`config.mk`:
```
export PLATFORM = ihp-sg13g2
export DESIGN_NAME = ecc_pmul_ctrl
export DESIGN_NICKNAME = d
export VERILOG_FILES = /design/src/rtl/ecc_pkg.sv /design/src/rtl/ecc_pmul_ctrl.sv
export SDC_FILE = /design/constraint.sdc
export NUM_CORES = 1
export LEC_CHECK = 0
export ABC_AREA = 1
export BUFFER_PORTS_ARGS = -buffer_cell sg13g2_buf_2
export CORE_MARGIN = 20
export CORE_UTILIZATION = 56
export DETAILED_ROUTE_END_ITERATION = 12
export PLACE_DENSITY = 0.79
export SYNTH_ARGS = -nofsm -noshare
export SYNTH_HDL_FRONTEND = slang
export SYNTH_SLANG_ARGS = --single-unit
export TNS_END_PERCENT = 20
```
`constraint.sdc`:
```
create_clock -name clk -period 1.25 [get_ports clk]
set_clock_uncertainty 0.05 [all_clocks]
set_input_delay 0.125 -clock clk [delete_from_list [all_inputs] [get_ports clk]]
set_output_delay 0.125 -clock clk [all_outputs]
set_load 0.05 [all_outputs]
```
`src/rtl/ecc_pkg.sv`:
```
// ecc_pkg -- shared codes for the scalar-multiply controller and ecc_k.
//   k_op codes   : K_SET_K, K_SET_U1, K_SET_U2, K_NEXT
//   pt_op codes  : PT_COPY (R=P), PT_DBL (R=2R), PT_ADD (R=R+P)
//   state_t      : controller state encoding
package ecc_pkg;

   localparam logic [1:0] K_SET_K  = 2'b00;
   localparam logic [1:0] K_SET_U1 = 2'b01;
   localparam logic [1:0] K_SET_U2 = 2'b10;
   localparam logic [1:0] K_NEXT   = 2'b11;

   localparam logic [1:0] PT_COPY  = 2'b00;
   localparam logic [1:0] PT_DBL   = 2'b01;
   localparam logic [1:0] PT_ADD   = 2'b10;

   // Scalar-select value that has no ecc_k load command behind it.
   localparam logic [1:0] MODE_BAD = 2'b11;

   typedef enum logic [3:0] {
      S_IDLE,
      S_LOAD,
      S_WAITK,
      S_COPY,
      S_CHK,
      S_SHIFT,
      S_DBL,
      S_TST,
      S_ADD,
      S_CLR,
      S_DONE
   } state_t;

endpackage

```
`src/rtl/ecc_pmul_ctrl.sv`:
```
// ecc_pmul_ctrl -- sequencer for left-to-right double-and-add point
// multiplication. Loads a scalar into ecc_k, waits for it to normalise,
// then walks the scalar bits issuing COPY/DBL/ADD commands to the point unit.
//   clk, rst            : clock, async active-high reset
//   start, mode, abort  : request, scalar select (00 K, 01 U1, 10 U2), cancel
//   k_rdy, flg_ec_add, flg_ec_last : status from ecc_k
//   k_op, k_en, k_clr   : commands to ecc_k
//   pt_op, pt_start, pt_clr, pt_done : point-unit handshake
//   busy, done, err     : status (done/err are one-cycle pulses)
//   n_dbl, n_add        : DBL/ADD commands issued in the current/last operation
module ecc_pmul_ctrl
   import ecc_pkg::*;
#(
   parameter int TMO_CYC = 300
) (
   input  logic       clk,
   input  logic       rst,
   input  logic       start,
   input  logic [1:0] mode,
   input  logic       abort,
   input  logic       k_rdy,
   input  logic       flg_ec_add,
   input  logic       flg_ec_last,
   output logic [1:0] k_op,
   output logic       k_en,
   output logic       k_clr,
   output logic [1:0] pt_op,
   output logic       pt_start,
   output logic       pt_clr,
   input  logic       pt_done,
   output logic       busy,
   output logic       done,
   output logic       err,
   output logic [8:0] n_dbl,
   output logic [8:0] n_add
);

   localparam int TW = $clog2(TMO_CYC + 1);

   state_t        state;
   logic [TW-1:0] tmo_cnt;

   always_ff @(posedge clk or posedge rst) begin
      if (rst) begin
         state    <= S_IDLE;
         tmo_cnt  <= '0;
         k_op     <= K_SET_K;
         k_en     <= 1'b0;
         k_clr    <= 1'b0;
         pt_op    <= PT_COPY;
         pt_start <= 1'b0;
         pt_clr   <= 1'b0;
         busy     <= 1'b0;
         done     <= 1'b0;
         err      <= 1'b0;
         n_dbl    <= '0;
         n_add    <= '0;
      end else begin
         // NOTE: state and outputs are registers, so every assignment here is
         // non-blocking; the pulse outputs default low so each assertion
         // below lasts exactly one clock.
         k_en     <= 1'b0;
         k_clr    <= 1'b0;
         pt_start <= 1'b0;
         pt_clr   <= 1'b0;
         done     <= 1'b0;
         err      <= 1'b0;

         if (state != S_IDLE && abort) begin
            // Abort outranks pt_done and any other transition this cycle.
            state   <= S_IDLE;
            tmo_cnt <= '0;
            k_clr   <= 1'b1;
            pt_clr  <= 1'b1;
            busy    <= 1'b0;
         end else begin
            case (state)
               S_IDLE: begin
                  if (start) begin
                     if (mode == MODE_BAD) begin
                        err <= 1'b1;
                     end else if (k_rdy) begin
                        state <= S_LOAD;
                        busy  <= 1'b1;
                        n_dbl <= '0;
                        n_add <= '0;
                        k_en  <= 1'b1;
                        k_op  <= mode;   // mode codes equal SET_K/U1/U2
                     end
                  end
               end

               S_LOAD: begin
                  // tmo_cnt equals the number of cycles since LOAD.
                  state   <= S_WAITK;
                  tmo_cnt <= TW'(1);
               end

               S_WAITK: begin
                  if (k_rdy) begin
                     state    <= S_COPY;
                     tmo_cnt  <= '0;
                     pt_start <= 1'b1;
                     pt_op    <= PT_COPY;
                  end else if (tmo_cnt >= TW'(TMO_CYC - 1)) begin
                     // A zero scalar never normalises; err lands TMO_CYC
                     // cycles after LOAD.
                     state   <= S_IDLE;
                     tmo_cnt <= '0;
                     err     <= 1'b1;
                     k_clr   <= 1'b1;
                     busy    <= 1'b0;
                  end else begin
                     tmo_cnt <= tmo_cnt + TW'(1);
                  end
               end

               S_COPY: if (pt_done) state <= S_CHK;

               S_CHK: begin
                  if (flg_ec_last) begin
                     state <= S_DONE;
                     done  <= 1'b1;
                     k_clr <= 1'b1;
                  end else begin
                     state <= S_SHIFT;
                     k_en  <= 1'b1;
                     k_op  <= K_NEXT;
                     n_dbl <= n_dbl + 9'd1;
                  end
               end

               S_SHIFT: begin
                  state    <= S_DBL;
                  pt_start <= 1'b1;
                  pt_op    <= PT_DBL;
               end

               S_DBL: if (pt_done) state <= S_TST;

               S_TST: begin
                  if (flg_ec_add) begin
                     state    <= S_ADD;
                     pt_start <= 1'b1;
                     pt_op    <= PT_ADD;
                     n_add    <= n_add + 9'd1;
                  end else begin
                     state <= S_CHK;
                  end
               end

               S_ADD: begin
                  if (pt_done) begin
                     // NEXT from CLR clears the bit just consumed by ADD.
                     state <= S_CLR;
                     k_en  <= 1'b1;
                     k_op  <= K_NEXT;
                  end
               end

               S_CLR: state <= S_CHK;

               S_DONE: begin
                  state <= S_IDLE;
                  busy  <= 1'b0;
               end

               default: begin
                  state <= S_IDLE;
                  busy  <= 1'b0;
               end
            endcase
         end
      end
   end

endmodule

```
Yosys cells after proc, flatten, opt, wreduce, memory -nomap -nowiden --
Index checks and enable logic that the tools add are counted.
Storage, ports and cells: bits in registers 42, input port bits 10
Cells by class: reductions and logical operators 15, $lt $le $gt $ge 1, muxes and demuxes 61, bitwise logic cells 1, equal/unequal tests 27, $add $sub $neg 3
Operator list (number):
- 2-to-1 mux 9 bit | 8
- one-hot mux 9 bit (2 select lines) | 3
- 2-to-1 mux 4 bit | 11
- one-hot mux 4 bit (10 select lines) | 1
- adder 9 x 1 -> 9 bit (second input constant) | 3
- 2-to-1 mux 1 bit | 24
- != test 3 bit (second input constant) | 8
- AND reduction 6 bit | 3
- equality test 4 x 3 -> 1 bit (second input constant) | 4
- 2-to-1 mux 2 bit | 7
- != test 2 bit (second input constant) | 7
- AND reduction 7 bit | 2
- one-hot mux 2 bit (3 select lines) | 2
- greater-or-equal comparator 9 bit (second input constant) | 1
- one-hot mux 1 bit (3 select lines) | 3
- nonzero test 3 bit | 3
- equality test 4 x 2 -> 1 bit (second input constant) | 2
- equality test 4 bit (second input constant) | 2
- OR reduction 8 bit | 1
- equality test 4 x 1 -> 1 bit (second input constant) | 1
- zero test 4 bit | 1
- != test 4 bit (second input constant) | 1
- one-hot mux 1 bit (2 select lines) | 2
- AND reduction 4 bit | 1
- 6 further kinds | 7

Longest topological paths before layout --
Gate-level depths: netlist of run 1.
word-level depth 5, mapped depth 11, mapped depth without buffers 11

Worst setup path before layout of run 1 --
Ideal clock, no wire load.
path type register to register, start register n_add[1], end register n_add[8], cell stages (with the launch flop) 9, setup time 0.118 ns, setup slack -0.026 ns, data arrival time 1.108 ns, period minus slack after synthesis 1.276 ns, required time 1.082 ns, path through dfrbpq_1 -> nand2_1 -> nor2_1 -> nand2_1 -> nor2_1 -> nand3_1 -> xnor2_1 -> nand3_1 -> nand2_1
Between the ends: longest elaborated chain between the ends 3
RTL lines:
- start, declared | RTL line ecc_pmul_ctrl.sv:35 | output logic [8:0] n_add
- start signal, assigned | RTL line ecc_pmul_ctrl.sv:146 | n_add <= n_add + 9'd1;
- adder 9 x 1 -> 9 bit | RTL line ecc_pmul_ctrl.sv:146
- 2-to-1 mux 9 bit | RTL line ecc_pmul_ctrl.sv:142 | if (flg_ec_add) begin
- one-hot mux 9 bit (2 select lines) | RTL line ecc_pmul_ctrl.sv:77 | case (state)
Every way passes these cells. The select of a mux whose other input is x is not followed. A chain may end at the register's enable or synchronous reset.

Worst setup path after layout of run 1 --
start register state[3], end register n_dbl[4]
Between the ends: longest elaborated chain between the ends 4, elaborated cells on any way between the ends 12, classes of those cells eq/ne (5); mux (1); bitwise (1); reduce/logical (5)
RTL lines:
- start, declared | RTL line ecc_pmul_ctrl.sv:40 | state_t state;
- start signal, assigned | RTL line ecc_pmul_ctrl.sv:45 | state <= S_IDLE;
- start signal, assigned | RTL line ecc_pmul_ctrl.sv:71 | state <= S_IDLE;
- start signal, assigned | RTL line ecc_pmul_ctrl.sv:83 | state <= S_LOAD;
- branches (longest 4 deep; another with AND reduction 6 bit)
- end signal, assigned | RTL line ecc_pmul_ctrl.sv:129 | n_dbl <= n_dbl + 9'd1;
- end, declared | RTL line ecc_pmul_ctrl.sv:34 | output logic [8:0] n_dbl,
Several ways; the timed one is not identified.

==> results of run 1 <==
[cells in the mapped netlist (3+ instances only)]
library cell and instances:
inv_2 4, inv_1 30, o21ai_1 16, and2_1 3, nand2_1 64, dfrbpq_1 42
nor3_1 4, xnor2_1 4, nor2b_1 3, nor2_2 7, nor2_1 33, nand2b_1 10
nand2_2 6, nand4_1 3, nand3_1 18, a21oi_1 26
[cell families (layout without fill, tap and decap cells)]
logic type                Yosys count  count (layout)  synth area share [%]
AOI/OAI and AO/OA                  45              45                  10.2
xor gates and xnor gates            5               5                  1.78
buffers and inverters              36             130                  5.34
DFF                                42              42                  50.5
and+or+nand+nor                   158             158                  32.2
[registers in the layout, indices dropped and copies added (netlist names)]
register and cells:
tmo_cnt 9, pt_clr 1, err 1, n_dbl 9
state 4, pt_op 2, done 1, k_en 1
k_op 2, n_add 9, busy 1, k_clr 1
pt_start 1
[worst max-delay path, cell delays in order (launching register included)]
cell and delay, ns:
dfrbpq_2 0.22, nor2_2 0.13, nand2_2 0.07, nand2_2 0.08, nand2_2 0.09, nor3_2 0.14, buf_2 0.14, buf_1 0.08
nand2b_1 0.07, nor2_1 0.03
[metal layers]
metal   wire [microns]  up-vias
Metal2            4040      928
Metal3            3450       75
Metal5               0        -
Metal4             425        0
Metal1               -     1132
[timing repair]
| item | 4_1_cts | 5_1_grt |
|---|---|---|
| setup buffers | 2 | 8 |
| pin swaps | 2 | 8 |
| resized for setup | 2 | 23 |
| endpoints found under the hold margin | 1 | 0 |
| setup endpoints to repair | 6 | 30 |
| hold buffers | 1 | 0 |
[worst max-delay path by stage]
stage | startpoint | end | slack, ns
after floorplan | n_dbl[1]$_DFFE_PP0P_ | n_dbl[8]$_DFFE_PP0P_ | -0.009
after global placement | state[0]$_DFFE_PP0P_ | n_dbl[2]$_DFFE_PP0P_ | -0.005
after detailed placement | state[3]$_DFFE_PP0P_ | n_dbl[2]$_DFFE_PP0P_ | -0.03
after CTS | state[2]$_DFFE_PP0P_ | n_dbl[6]$_DFFE_PP0P_ | 0.005
after global routing | state[3]$_DFFE_PP0P_ | n_dbl[2]$_DFFE_PP0P_ | -0.03
final | state[3]$_DFFE_PP0P_ | n_dbl[4]$_DFFE_PP0P_ | 0.04
[stage by stage]
step	total power [mW]	hold slack, ns	setup TNS, ns	cells	worst slack [ns]
floorplan	3.34	0.140	-0.00921	286	-0.00921
global placement	3.77	0.237	-0.00498	354	-0.00498
detailed placement	3.79	0.239	-0.0607	354	-0.0274
CTS	4.40	0.0511	0	372	0.00532
global route	4.75	0.0398	-0.270	380	-0.0323
finish	4.52	0.0570	0	380	0.0433
[power breakdown]
group	internal, mW	switching, mW	total [mW]
Combinational	0.556	1.07	1.63
Sequential	2.19	0.116	2.31
Clock	0.279	0.305	0.583
Total	3.03	1.49	4.52
[cells in the final DEF, fill, tap and decap left out, types with 2 or more instances in the layout]
master and instances:
dfrbpq_1 34, nand3b_1 2, nor3_2 2, nand2_1 57, nand2_2 13, and2_1 3, nand3_1 18, nor3_1 4
a21oi_1 25, nor2b_1 3, nand2b_1 9, buf_4 9, inv_2 5, inv_1 35, a22oi_1 2, nor2_2 10
o21ai_1 16, xnor2_1 4, nor2_1 30, dfrbpq_2 8, buf_1 33, buf_2 45, nand4_1 3
[cell type report]
type | count | area, sq um
Clock buffer | 9 | 131
Clock inverter | 6 | 32.7
Fill cell | 336 | 1770
Inverter | 35 | 205
Multi-Input combinational cell | 208 | 1850
Sequential cell | 42 | 2070
Timing Repair Buffer | 80 | 688
==> impl_results.md, run 1 <==
- Top-area cell type share of the netlist area: 50.5%
- Total global routing overflow: 0
- Number of unique standard cell types used by synthesis: 26
- Global Route Usage Sum: 6.99%
- Cell area after placement: 4640 sq um
- Final design instance area without fill: 4980 sq um
- Routing usage on Metal4: 0.360%
- Largest driver fanout on the critical path: 5
- Crit end category: flop
- Wire length of the first global-routing pass: 12200 microns
- Share of the core filled with cells: 73.8%
- Arrival time of the worst setup path: 1.28 ns
- Number of rows created at floorplan: 21
- Cell area after technology mapping: 4080 sq um
- Share of post-route cells with drive strength above 1: 25.5%
- 1st-iter DRT viols: 153
- Static leakage: 135 nW
- Clock transition at the registers of the reported paths: 0.05 ns
- Number of buffers on the longest clock path: 2
- Yosys warning total: 1
- RSZ-0062 raised after global routing: yes
- Max-slew headroom at the worst pin: 92.2%
- Full die area: 15700 sq um
- Register-to-register setup slack: 0.04 ns
- Register bit total from synthesis: 42
- GRT Metal2 Usage: 17.4%
- RD Place Congestion: 0.521
- Max-fanout violation count: 0
- Number of max-capacitance violations reported: 0
- Area of the core region: 6740 sq um
- Drt wl/cell: 20.8 microns
- Effective utilization at floorplan: 60.5%
- Setup-violating endpoint count in the final report: 0
- Synthesis-to-layout area growth: 22.1%
- Number of antenna violations at the first check in global routing: 0
- H-tree depth: 3
- Vias: 2135
- Number of global-route vias before repair: 2082
- Maximum number of pins on one net before global-route repair: 9
- Data required time of the critical path: 1.32 ns
- Hold Fails Final Rpt: 0
- Clock tree from TritonCTS: built
- Peak supply drop: 9.43 mV
- Remaining antenna violation count: 0
- Min-Delay Path Depth: 3
- Final critical-path required period: 1.21 ns
- Clock latency reported for the late side of the worst-skew pair: 0.23 ns
- Count of input and output buffers: 38
- Cell type with the highest aggregate area in the netlist: dfrbpq_1
- Final-report max-slew violation count: 0
- Half-perimeter wire length after placement: 6220 microns
- Outcome: complete, no violations
- Number of buffers inserted during clock tree synthesis: 9
- Power density cells: 909 nW/um^2
- Min-delay src: start
- Routed Wire Length: 7920 microns
- Die Y: 125 microns
- Post-Synthesis Mean Instance Area: 14.3 sq um
- Average via count per standard cell: 5.62
- Remaining DRCs: 0
- Number of nets at the end of the flow: 386
- Number of nets in the synthesized netlist: 296
- Proportion of synthesized chip area in sequential cells: 50.5%
- # clock sinks: 42
- Drt first pass iters: 4
- CP Class: reg -> reg
- Achievable clock frequency: 0.829 GHz
- Mapped Cells: 286
- Startpoint of the lowest-slack register-to-register path: state[3]$_DFFE_PP0P_
- Final cycle utilization of the critical path: 96.5%
- Worst r2r dst: n_dbl[4]$_DFFE_PP0P_
- GRT Max-Usage Layer: Metal2
- Die boundary width: 125 microns
- Main area contributors after synthesis: dfrbpq_1 50%, nand2_1 11%, nor2_1 5.9%
- IO Count: 39
- Ant. Diodes: 0
- HP Class: in -> reg
- CP startpoint kind: flop
- Worst R2R Path Depth: 9
- Clock tree root buffer cell: buf_4
- Worst Hold Endpoint: err$_DFF_PP0_
- Commonest register cell after synthesis: dfrbpq_1
- Metal3 Track Usage GR: 11.1%
- Taps Inserted: 0
- Actual transition at the worst max-transition pin: 0.196 ns
(Power assumes the default switching activity.)
==> inputs of run 2 (changes only) <==
Settings changed: CORE_ASPECT_RATIO from default to 0.6.
==> run 2 against run 1 <==
  * Combinational power up 3%
  * Largest cell class unchanged
  * Sequential share of layout area down 0.60 points
  * Hold slack worse by 0.041 ns
  * Final area up 1.4%
  * Utilization up 2.1 points
  * Non-clock buffer count up 4
==> impl_results.md, run 2 (synthesis results as in run 1) <==
- Number of buffers inserted during clock tree synthesis: 9 (unchanged)
- Remaining DRCs: 0 (unchanged)
- Share of the core filled with cells: 75.9% (was 73.8%)
- Global Route Usage Sum: 7.58% (was 6.99%)
- Min setup slack post-route: 0.0148 ns (was 0.0433 ns)
- Cell area after placement: 4720 sq um (was 4640 sq um)
- RSZ-0062 raised after global routing: yes (unchanged)
- Static leakage: 131 nW (was 135 nW)
- # clock sinks: 42 (unchanged)
- Count of input and output buffers: 38 (unchanged)
- Clock transition at the registers of the reported paths: 0.05 ns (about the same)
- Cell seen most often among critical-path stages: nand2_1 (was nand2_2)
- Clock latency reported for the late side of the worst-skew pair: 0.23 ns (about the same)
- Number of max-capacitance violations reported: 0 (unchanged)
- Data required time of the critical path: 1.31 ns (was 1.32 ns)
- Crit end category: flop (unchanged)
- Number of buffers on the longest clock path: 2 (unchanged)
- Overall power of the completed layout: 4.57 mW (was 4.52 mW)
- Max-slew headroom at the worst pin: 90.3% (was 92.2%)
- Actual transition at the worst max-transition pin: 0.243 ns (was 0.196 ns)
- Remaining antenna violation count: 0 (unchanged)
- Clock tree root buffer cell: buf_4 (unchanged)
- Taps Inserted: 0 (unchanged)
- Share of post-route cells with drive strength above 1: 27.1% (was 25.5%)
- Drt first pass iters: 4 (unchanged)
- Outcome: complete, no violations (unchanged)
- Drt wl/cell: 22.1 microns (was 20.8 microns)
- Half-perimeter wire length after placement: 6520 microns (was 6220 microns)
- Synthesis-to-layout area growth: 23.8% (was 22.1%)
- CP startpoint kind: flop (unchanged)
- Ant. Diodes: 0 (unchanged)
- Routed Wire Length: 8480 microns (was 7920 microns)
- Fin Setup TNS: 0 ns (unchanged)
- CP Class: reg -> reg (unchanged)
- Most common cell after layout, fill and taps aside: nand2_1 (unchanged)
- Peak supply drop: 9.04 mV (was 9.43 mV)
- Final cycle utilization of the critical path: 98.8% (was 96.5%)
- Die boundary width: 150 microns (was 125 microns)
- Largest driver fanout on the critical path: 5 (unchanged)
- Final-report max-slew violation count: 0 (unchanged)
- HP Class: in -> reg (unchanged)
- Setup-violating endpoint count in the final report: 0 (unchanged)
- Final standard cell count with taps included and fillers excluded: 384 (was 380)
- Number of antenna violations at the first check in global routing: 0 (unchanged)
- Wire length of the first global-routing pass: 13200 microns (was 12200 microns)
- Final critical-path required period: 1.24 ns (was 1.21 ns)
- Average via count per standard cell: 5.72 (was 5.62)
- Arrival time of the worst setup path: 1.30 ns (was 1.28 ns)
- Max-fanout violation count: 0 (unchanged)
- Number of rows created at floorplan: 16 (was 21)
- 1st-iter DRT viols: 173 (was 153)
- Highest cell delay on the worst timing path: 0.22 ns (about the same)
- Number of global-route vias before repair: 2185 (was 2082)
- Post-CTS Hold Fix Bufs: 0 (was 1)
- Area of the core region: 6650 sq um (was 6740 sq um)
- Power density cells: 906 nW/um^2 (was 909 nW/um^2)
- Worst hold margin: 0.0156 ns (was 0.0570 ns)
- Full die area: 15900 sq um (was 15700 sq um)
- Cell with the largest stage delay on the worst path: dfrbpq_2 (unchanged)
- Clock tree from TritonCTS: built (unchanged)
- H-tree depth: 3 (unchanged)
- Cell-by-cell listing of the critical path: nor2_2, buf_1, nand2_1, nor2_1, nand3_1, buf_4, buf_2, nand2b_1, nand2_1 (was nor2_2, nand2_2, nand2_2, nand2_2, nor3_2, buf_2, buf_1, nand2b_1, nor2_1)
- Total global routing overflow: 0 (unchanged)
- Number of placed instances, taps included: 360 (was 354)
- Hold Fails Final Rpt: 0 (unchanged)
- Vias: 2197 (was 2135)
- Setup slack at placement: -0.00467 ns (was -0.0274 ns)
- RD Place Congestion: 0.503 (was 0.521)
- Commonest cells after routing, fill and taps aside: 56 x nand2_1, 45 x buf_2, 36 x buf_1 (was 57 x nand2_1, 45 x buf_2, 35 x inv_1)
- Effective utilization at floorplan: 61.3% (was 60.5%)
- Registers with the highest flip-flop counts: n_add x9, n_dbl x9, tmo_cnt x9 (unchanged)
- IO Count: 39 (unchanged)
- Maximum number of pins on one net before global-route repair: 9 (unchanged)
- Final design instance area without fill: 5050 sq um (was 4980 sq um)
- Number of nets at the end of the flow: 390 (was 386)
- Die Y: 106 microns (was 125 microns)
- Achievable clock frequency: 0.810 GHz (was 0.829 GHz)
-- run 2: cell count changes in the layout (fill, tap and decap cells not counted), sizes merged --
| cell | before | now |
|---|---|---|
| buf | 88 | 93 |
| dlygate4sd3 | 1 | 0 |
-- run 2: path summary, 6_finish.rpt --
| kind | start | endpoint | slack, ns | depth (start not counted) |
|---|---|---|---|---|
| worst min register to register | pt_op[1]$_DFFE_PP0P_ | pt_op[1]$_DFFE_PP0P_ | 0.26 | 2 |
| worst min-delay path | abort | done$_DFF_PP0_ | 0.02 | 2 |
| max in group asynchronous | rst | k_clr$_DFF_PP0_ | 0.65 | 3 |
| min in group asynchronous | rst | state[0]$_DFFE_PP0P_ | 0.19 | 2 |
| worst max register to register | state[3]$_DFFE_PP0P_ | tmo_cnt[8]$_DFFE_PP0P_ | 0.01 | 9 |
| worst max-delay path | state[3]$_DFFE_PP0P_ | tmo_cnt[8]$_DFFE_PP0P_ | 0.01 | 9 |
-- run 2: metal layers --
metal	up-vias	track usage (%)	part of all wire [%]	wire [microns]
Metal1	1144	-	-	-
Metal2	981	17.3	47	3970
Metal3	72	13.5	49	4150
Metal4	0	0	4.3	363
Metal5	-	0	0	0
-- run 2: repair_timing --
| action | 4_1_cts | 5_1_grt |
|---|---|---|
| gates resized for setup | 2 | 26 |
| setup buffers | 4 | 5 |
| pin swaps | 4 | 7 |
| setup endpoints to repair | 9 | 33 |
-- run 2: power breakdown --
part           internal (mW)  switching [mW]  total [mW]
Combinational          0.566            1.11        1.68
Sequential              2.19           0.113        2.30
Clock                  0.279           0.309       0.587
-- run 2: layout make-up --
cell class,instances,area [sq um]
multi-input combinational,208,1870
fill,298,1600
inverter,35,209
clock inverter,6,32.7
sequential,42,2070
clock buffer,9,131
timing repair buffer,84,731
-- run 2: critical path: cells and delay by family, from the launching register on --
kind	cells	cell delay, ns
and+or+nand+nor	6	0.53
DFF	1	0.22
buffers and inverters	3	0.32
==> inputs of run 3 (changes only) <==
Settings changed: CORE_MARGIN 20 to default.
==> run 3 against run 2 <==
  * First-iteration DRC count shrank 44%
  * Sequential share of layout area up 0.46 points
  * Sequential power is essentially flat
  * Critical path depth is the same
  * Die area is 7.9% lower
  * Count of clock-buffer cells in the layout unchanged
  * Hold slack better by 0.044 ns
  * Worst setup slack better by 0.00071 ns
  * Final area fell by 1.2%
  * Cell count fell by 1.0%
  * Global-route usage barely moved
  * Largest power group unchanged
==> impl_results.md, run 3 (synthesis results as in run 1) <==
- Power density cells: 923 nW/um^2 (was 906 nW/um^2)
- Metal3 Track Usage GR: 14.0% (was 13.5%)
- Achievable clock frequency: 0.810 GHz (about the same)
- Worst hold margin: 0.0592 ns (was 0.0156 ns)
- Routed Wire Length: 8190 microns (was 8480 microns)
- Clock transition at the registers of the reported paths: 0.05 ns (about the same)
- Number of buffers inserted during clock tree synthesis: 9 (unchanged)
- CP startpoint kind: flop (unchanged)
- Static leakage: 150 nW (was 131 nW)
- Setup-violating endpoint count in the final report: 0 (unchanged)
- Max-fanout violation count: 0 (unchanged)
- Hold Fails Final Rpt: 0 (unchanged)
- Largest driver fanout on the critical path: 6 (was 5)
- Final cycle utilization of the critical path: 98.8% (about the same)
- Total global routing overflow: 0 (unchanged)
- Synthesis-to-layout area growth: 22.3% (was 23.8%)
- Gate family responsible for the most delay along the worst path: simple AND/OR/NAND/NOR gates (unchanged)
- Crit end category: flop (unchanged)
- Switching power of the nets: 1.56 mW (was 1.54 mW)
- Origin of the worst setup path: state[2]$_DFFE_PP0P_ (was state[3]$_DFFE_PP0P_)
- Relative contribution of the clock network to total power: 12.9% (about the same)
- Share of post-route cells with drive strength above 1: 26.1% (was 27.1%)
- Taps Inserted: 0 (unchanged)
- Cell-by-cell listing of the critical path: inv_1, nor2_2, nand3_1, nand2_2, nor2_2, buf_1, buf_2, a22oi_1, and2_1 (was nor2_2, buf_1, nand2_1, nor2_1, nand3_1, buf_4, buf_2, nand2b_1, nand2_1)
- Detail Route Metal3 WL: 4050 microns (was 4150 microns)
- Die Y: 101 microns (was 106 microns)
- CP Class: reg -> reg (unchanged)
- Global Route Usage Sum: 7.61% (was 7.58%)
- Min-delay src: start (was abort)
- Cell seen most often among critical-path stages: nor2_2 (was nand2_1)
- Wire length of the first global-routing pass: 12800 microns (was 13200 microns)
- HP Class: in -> reg (unchanged)
- Drt first pass iters: 4 (unchanged)
- GRT Metal2 Usage: 16.7% (was 17.3%)
- Registers with the highest flip-flop counts: n_add x9, n_dbl x9, tmo_cnt x9 (unchanged)
- Number of placed instances, taps included: 347 (was 360)
- Clock latency reported for the late side of the worst-skew pair: 0.24 ns (was 0.23 ns)
- Highest cell delay on the worst timing path: 0.23 ns (was 0.22 ns)
- Switching part of the total power: 33.9% (was 33.6%)
- Metal2 layer wirelength in the final routing: 3950 microns (was 3970 microns)
- H-tree depth: 3 (unchanged)
- Full die area: 14700 sq um (was 15900 sq um)
- Drt wl/cell: 21.6 microns (was 22.1 microns)
- RSZ-0062 raised after global routing: yes (unchanged)
- Area of the core region: 7030 sq um (was 6650 sq um)
- GRT Max-Usage Layer: Metal2 (unchanged)
- RD Place Congestion: 0.484 (was 0.503)
- Max-slew headroom at the worst pin: 91.1% (was 90.3%)
- 1st-iter DRT viols: 97 (was 173)
- Actual transition at the worst max-transition pin: 0.224 ns (was 0.243 ns)
- Peak supply drop: 17.7 mV (was 9.04 mV)
- Count of input and output buffers: 38 (unchanged)
- Ant. Diodes: 0 (unchanged)
- Clock tree root buffer cell: buf_4 (unchanged)
- Number of global-route vias before repair: 2215 (was 2185)
- Clock tree from TritonCTS: built (unchanged)
- Number of rows created at floorplan: 17 (was 16)
- Remaining DRCs: 0 (unchanged)
- Outcome: complete, no violations (unchanged)
- Vias: 2129 (was 2197)
- Area of the multi-input gates: 1880 sq um (was 1870 sq um)
- Number of nets at the end of the flow: 386 (was 390)
- P_int: 3.04 mW (was 3.03 mW)
- Overall power of the completed layout: 4.60 mW (was 4.57 mW)
- Part of the total power dissipated in combinational logic: 37.3% (was 36.8%)
- Setup slack at placement: -0.0303 ns (was -0.00467 ns)
- Arrival time of the worst setup path: 1.30 ns (about the same)
- Data required time of the critical path: 1.32 ns (was 1.31 ns)
- Number of max-capacitance violations reported: 0 (unchanged)
- Remaining antenna violation count: 0 (unchanged)
- Most common cell after layout, fill and taps aside: nand2_1 (unchanged)
- Die boundary width: 145 microns (was 150 microns)
- Commonest cells after routing, fill and taps aside: 58 x nand2_1, 46 x buf_2, 36 x dfrbpq_1 (was 56 x nand2_1, 45 x buf_2, 36 x buf_1)
- DR WL Metal4: 186 microns (was 363 microns)
- Routing usage on Metal4: 0% (unchanged)
- Final-report max-slew violation count: 0 (unchanged)
- Number of antenna violations at the first check in global routing: 0 (unchanged)
- Effective utilization at floorplan: 58.0% (was 61.3%)
- Number of buffers on the longest clock path: 2 (unchanged)
- Share of power burned in registers: 49.8% (was 50.4%)
- Final critical-path required period: 1.23 ns (was 1.24 ns)
- Filler cell count in the final layout: 359 (was 298)
- Cell with the largest stage delay on the worst path: dfrbpq_2 (unchanged)
- Area taken by flip-flops and latches: 2070 sq um (about the same)
- Half-perimeter wire length after placement: 6090 microns (was 6520 microns)
- Startpoint of the lowest-slack register-to-register path: state[2]$_DFFE_PP0P_ (was state[3]$_DFFE_PP0P_)
- # clock sinks: 42 (unchanged)
- Buffer and inverter count on the worst path: 3 (unchanged)
- Final standard cell count with taps included and fillers excluded: 380 (was 384)
- Min setup slack post-route: 0.0156 ns (was 0.0148 ns)
- Average via count per standard cell: 5.60 (was 5.72)
- IO Count: 39 (unchanged)
- Maximum number of pins on one net before global-route repair: 9 (unchanged)
run 3: worst reg2reg max path, stage by stage, from the launching register on:
cell      delay [ns]
dfrbpq_2        0.23
inv_1           0.06
nor2_2          0.10
nand3_1         0.16
nand2_2         0.11
nor2_2          0.09
buf_1           0.08
buf_2           0.08
a22oi_1         0.07
and2_1          0.10
run 3: layout make-up:
| class | count | area share, % |
|---|---|---|
| clock buffers | 9 | 2.62 |
| clock inverters | 6 | 0.655 |
| inverters | 35 | 4.11 |
| multi-input cells | 208 | 37.6 |
| flip-flops and latches | 42 | 41.5 |
| repair buffers | 80 | 13.5 |
run 3: path summary, 6_finish.rpt:
kind                                   endpoint  slack (ns)  depth (start not counted)
min reg2reg                n_dbl[6]$_DFFE_PP0P_        0.25                          2
min                               err$_DFF_PP0_        0.06                          3
max                        n_dbl[3]$_DFFE_PP0P_        0.02                          9
max reg2reg                n_dbl[3]$_DFFE_PP0P_        0.02                          9
max in group asynchronous        k_en$_DFF_PP0_        0.71                          3
min in group asynchronous  n_dbl[0]$_DFFE_PP0P_        0.15                          2
run 3: routing by layer:
layer	up-vias	share of wire [%]
Metal1	1136	-
Metal2	949	48
Metal3	44	49
Metal4	0	2.3
Metal5	-	0
run 3: power by group through the flow:
stage,clock network [mW],registers [mW],logic (mW)
2_1_floorplan,0,2.58,0.767
3_3_place_gp,0,2.30,1.45
3_5_place_dp,0,2.31,1.48
4_1_cts,0.603,2.29,1.52
5_1_grt,0.651,2.31,1.88
6_report,0.594,2.29,1.72
run 3: repair_timing:
action                     CTS  global route
pin swaps                    3             9
setup endpoints to repair   13            29
setup buffers                3            14
gates cloned                 0             0
hold buffers                 0             1
resized for setup            5            21
hold endpoints to repair     0             1
run 3: per-stage QoR:
step	TNS (ns)	util, %	cell area [sq um]
3_5_place_dp	-0.130	65.2	4590
2_1_floorplan	-0.00921	-	4080
5_1_grt	-0.480	70.9	4990
4_1_cts	0	68.1	4790
3_3_place_gp	-0.0212	65.2	4590
6_report	0	70.9	4990
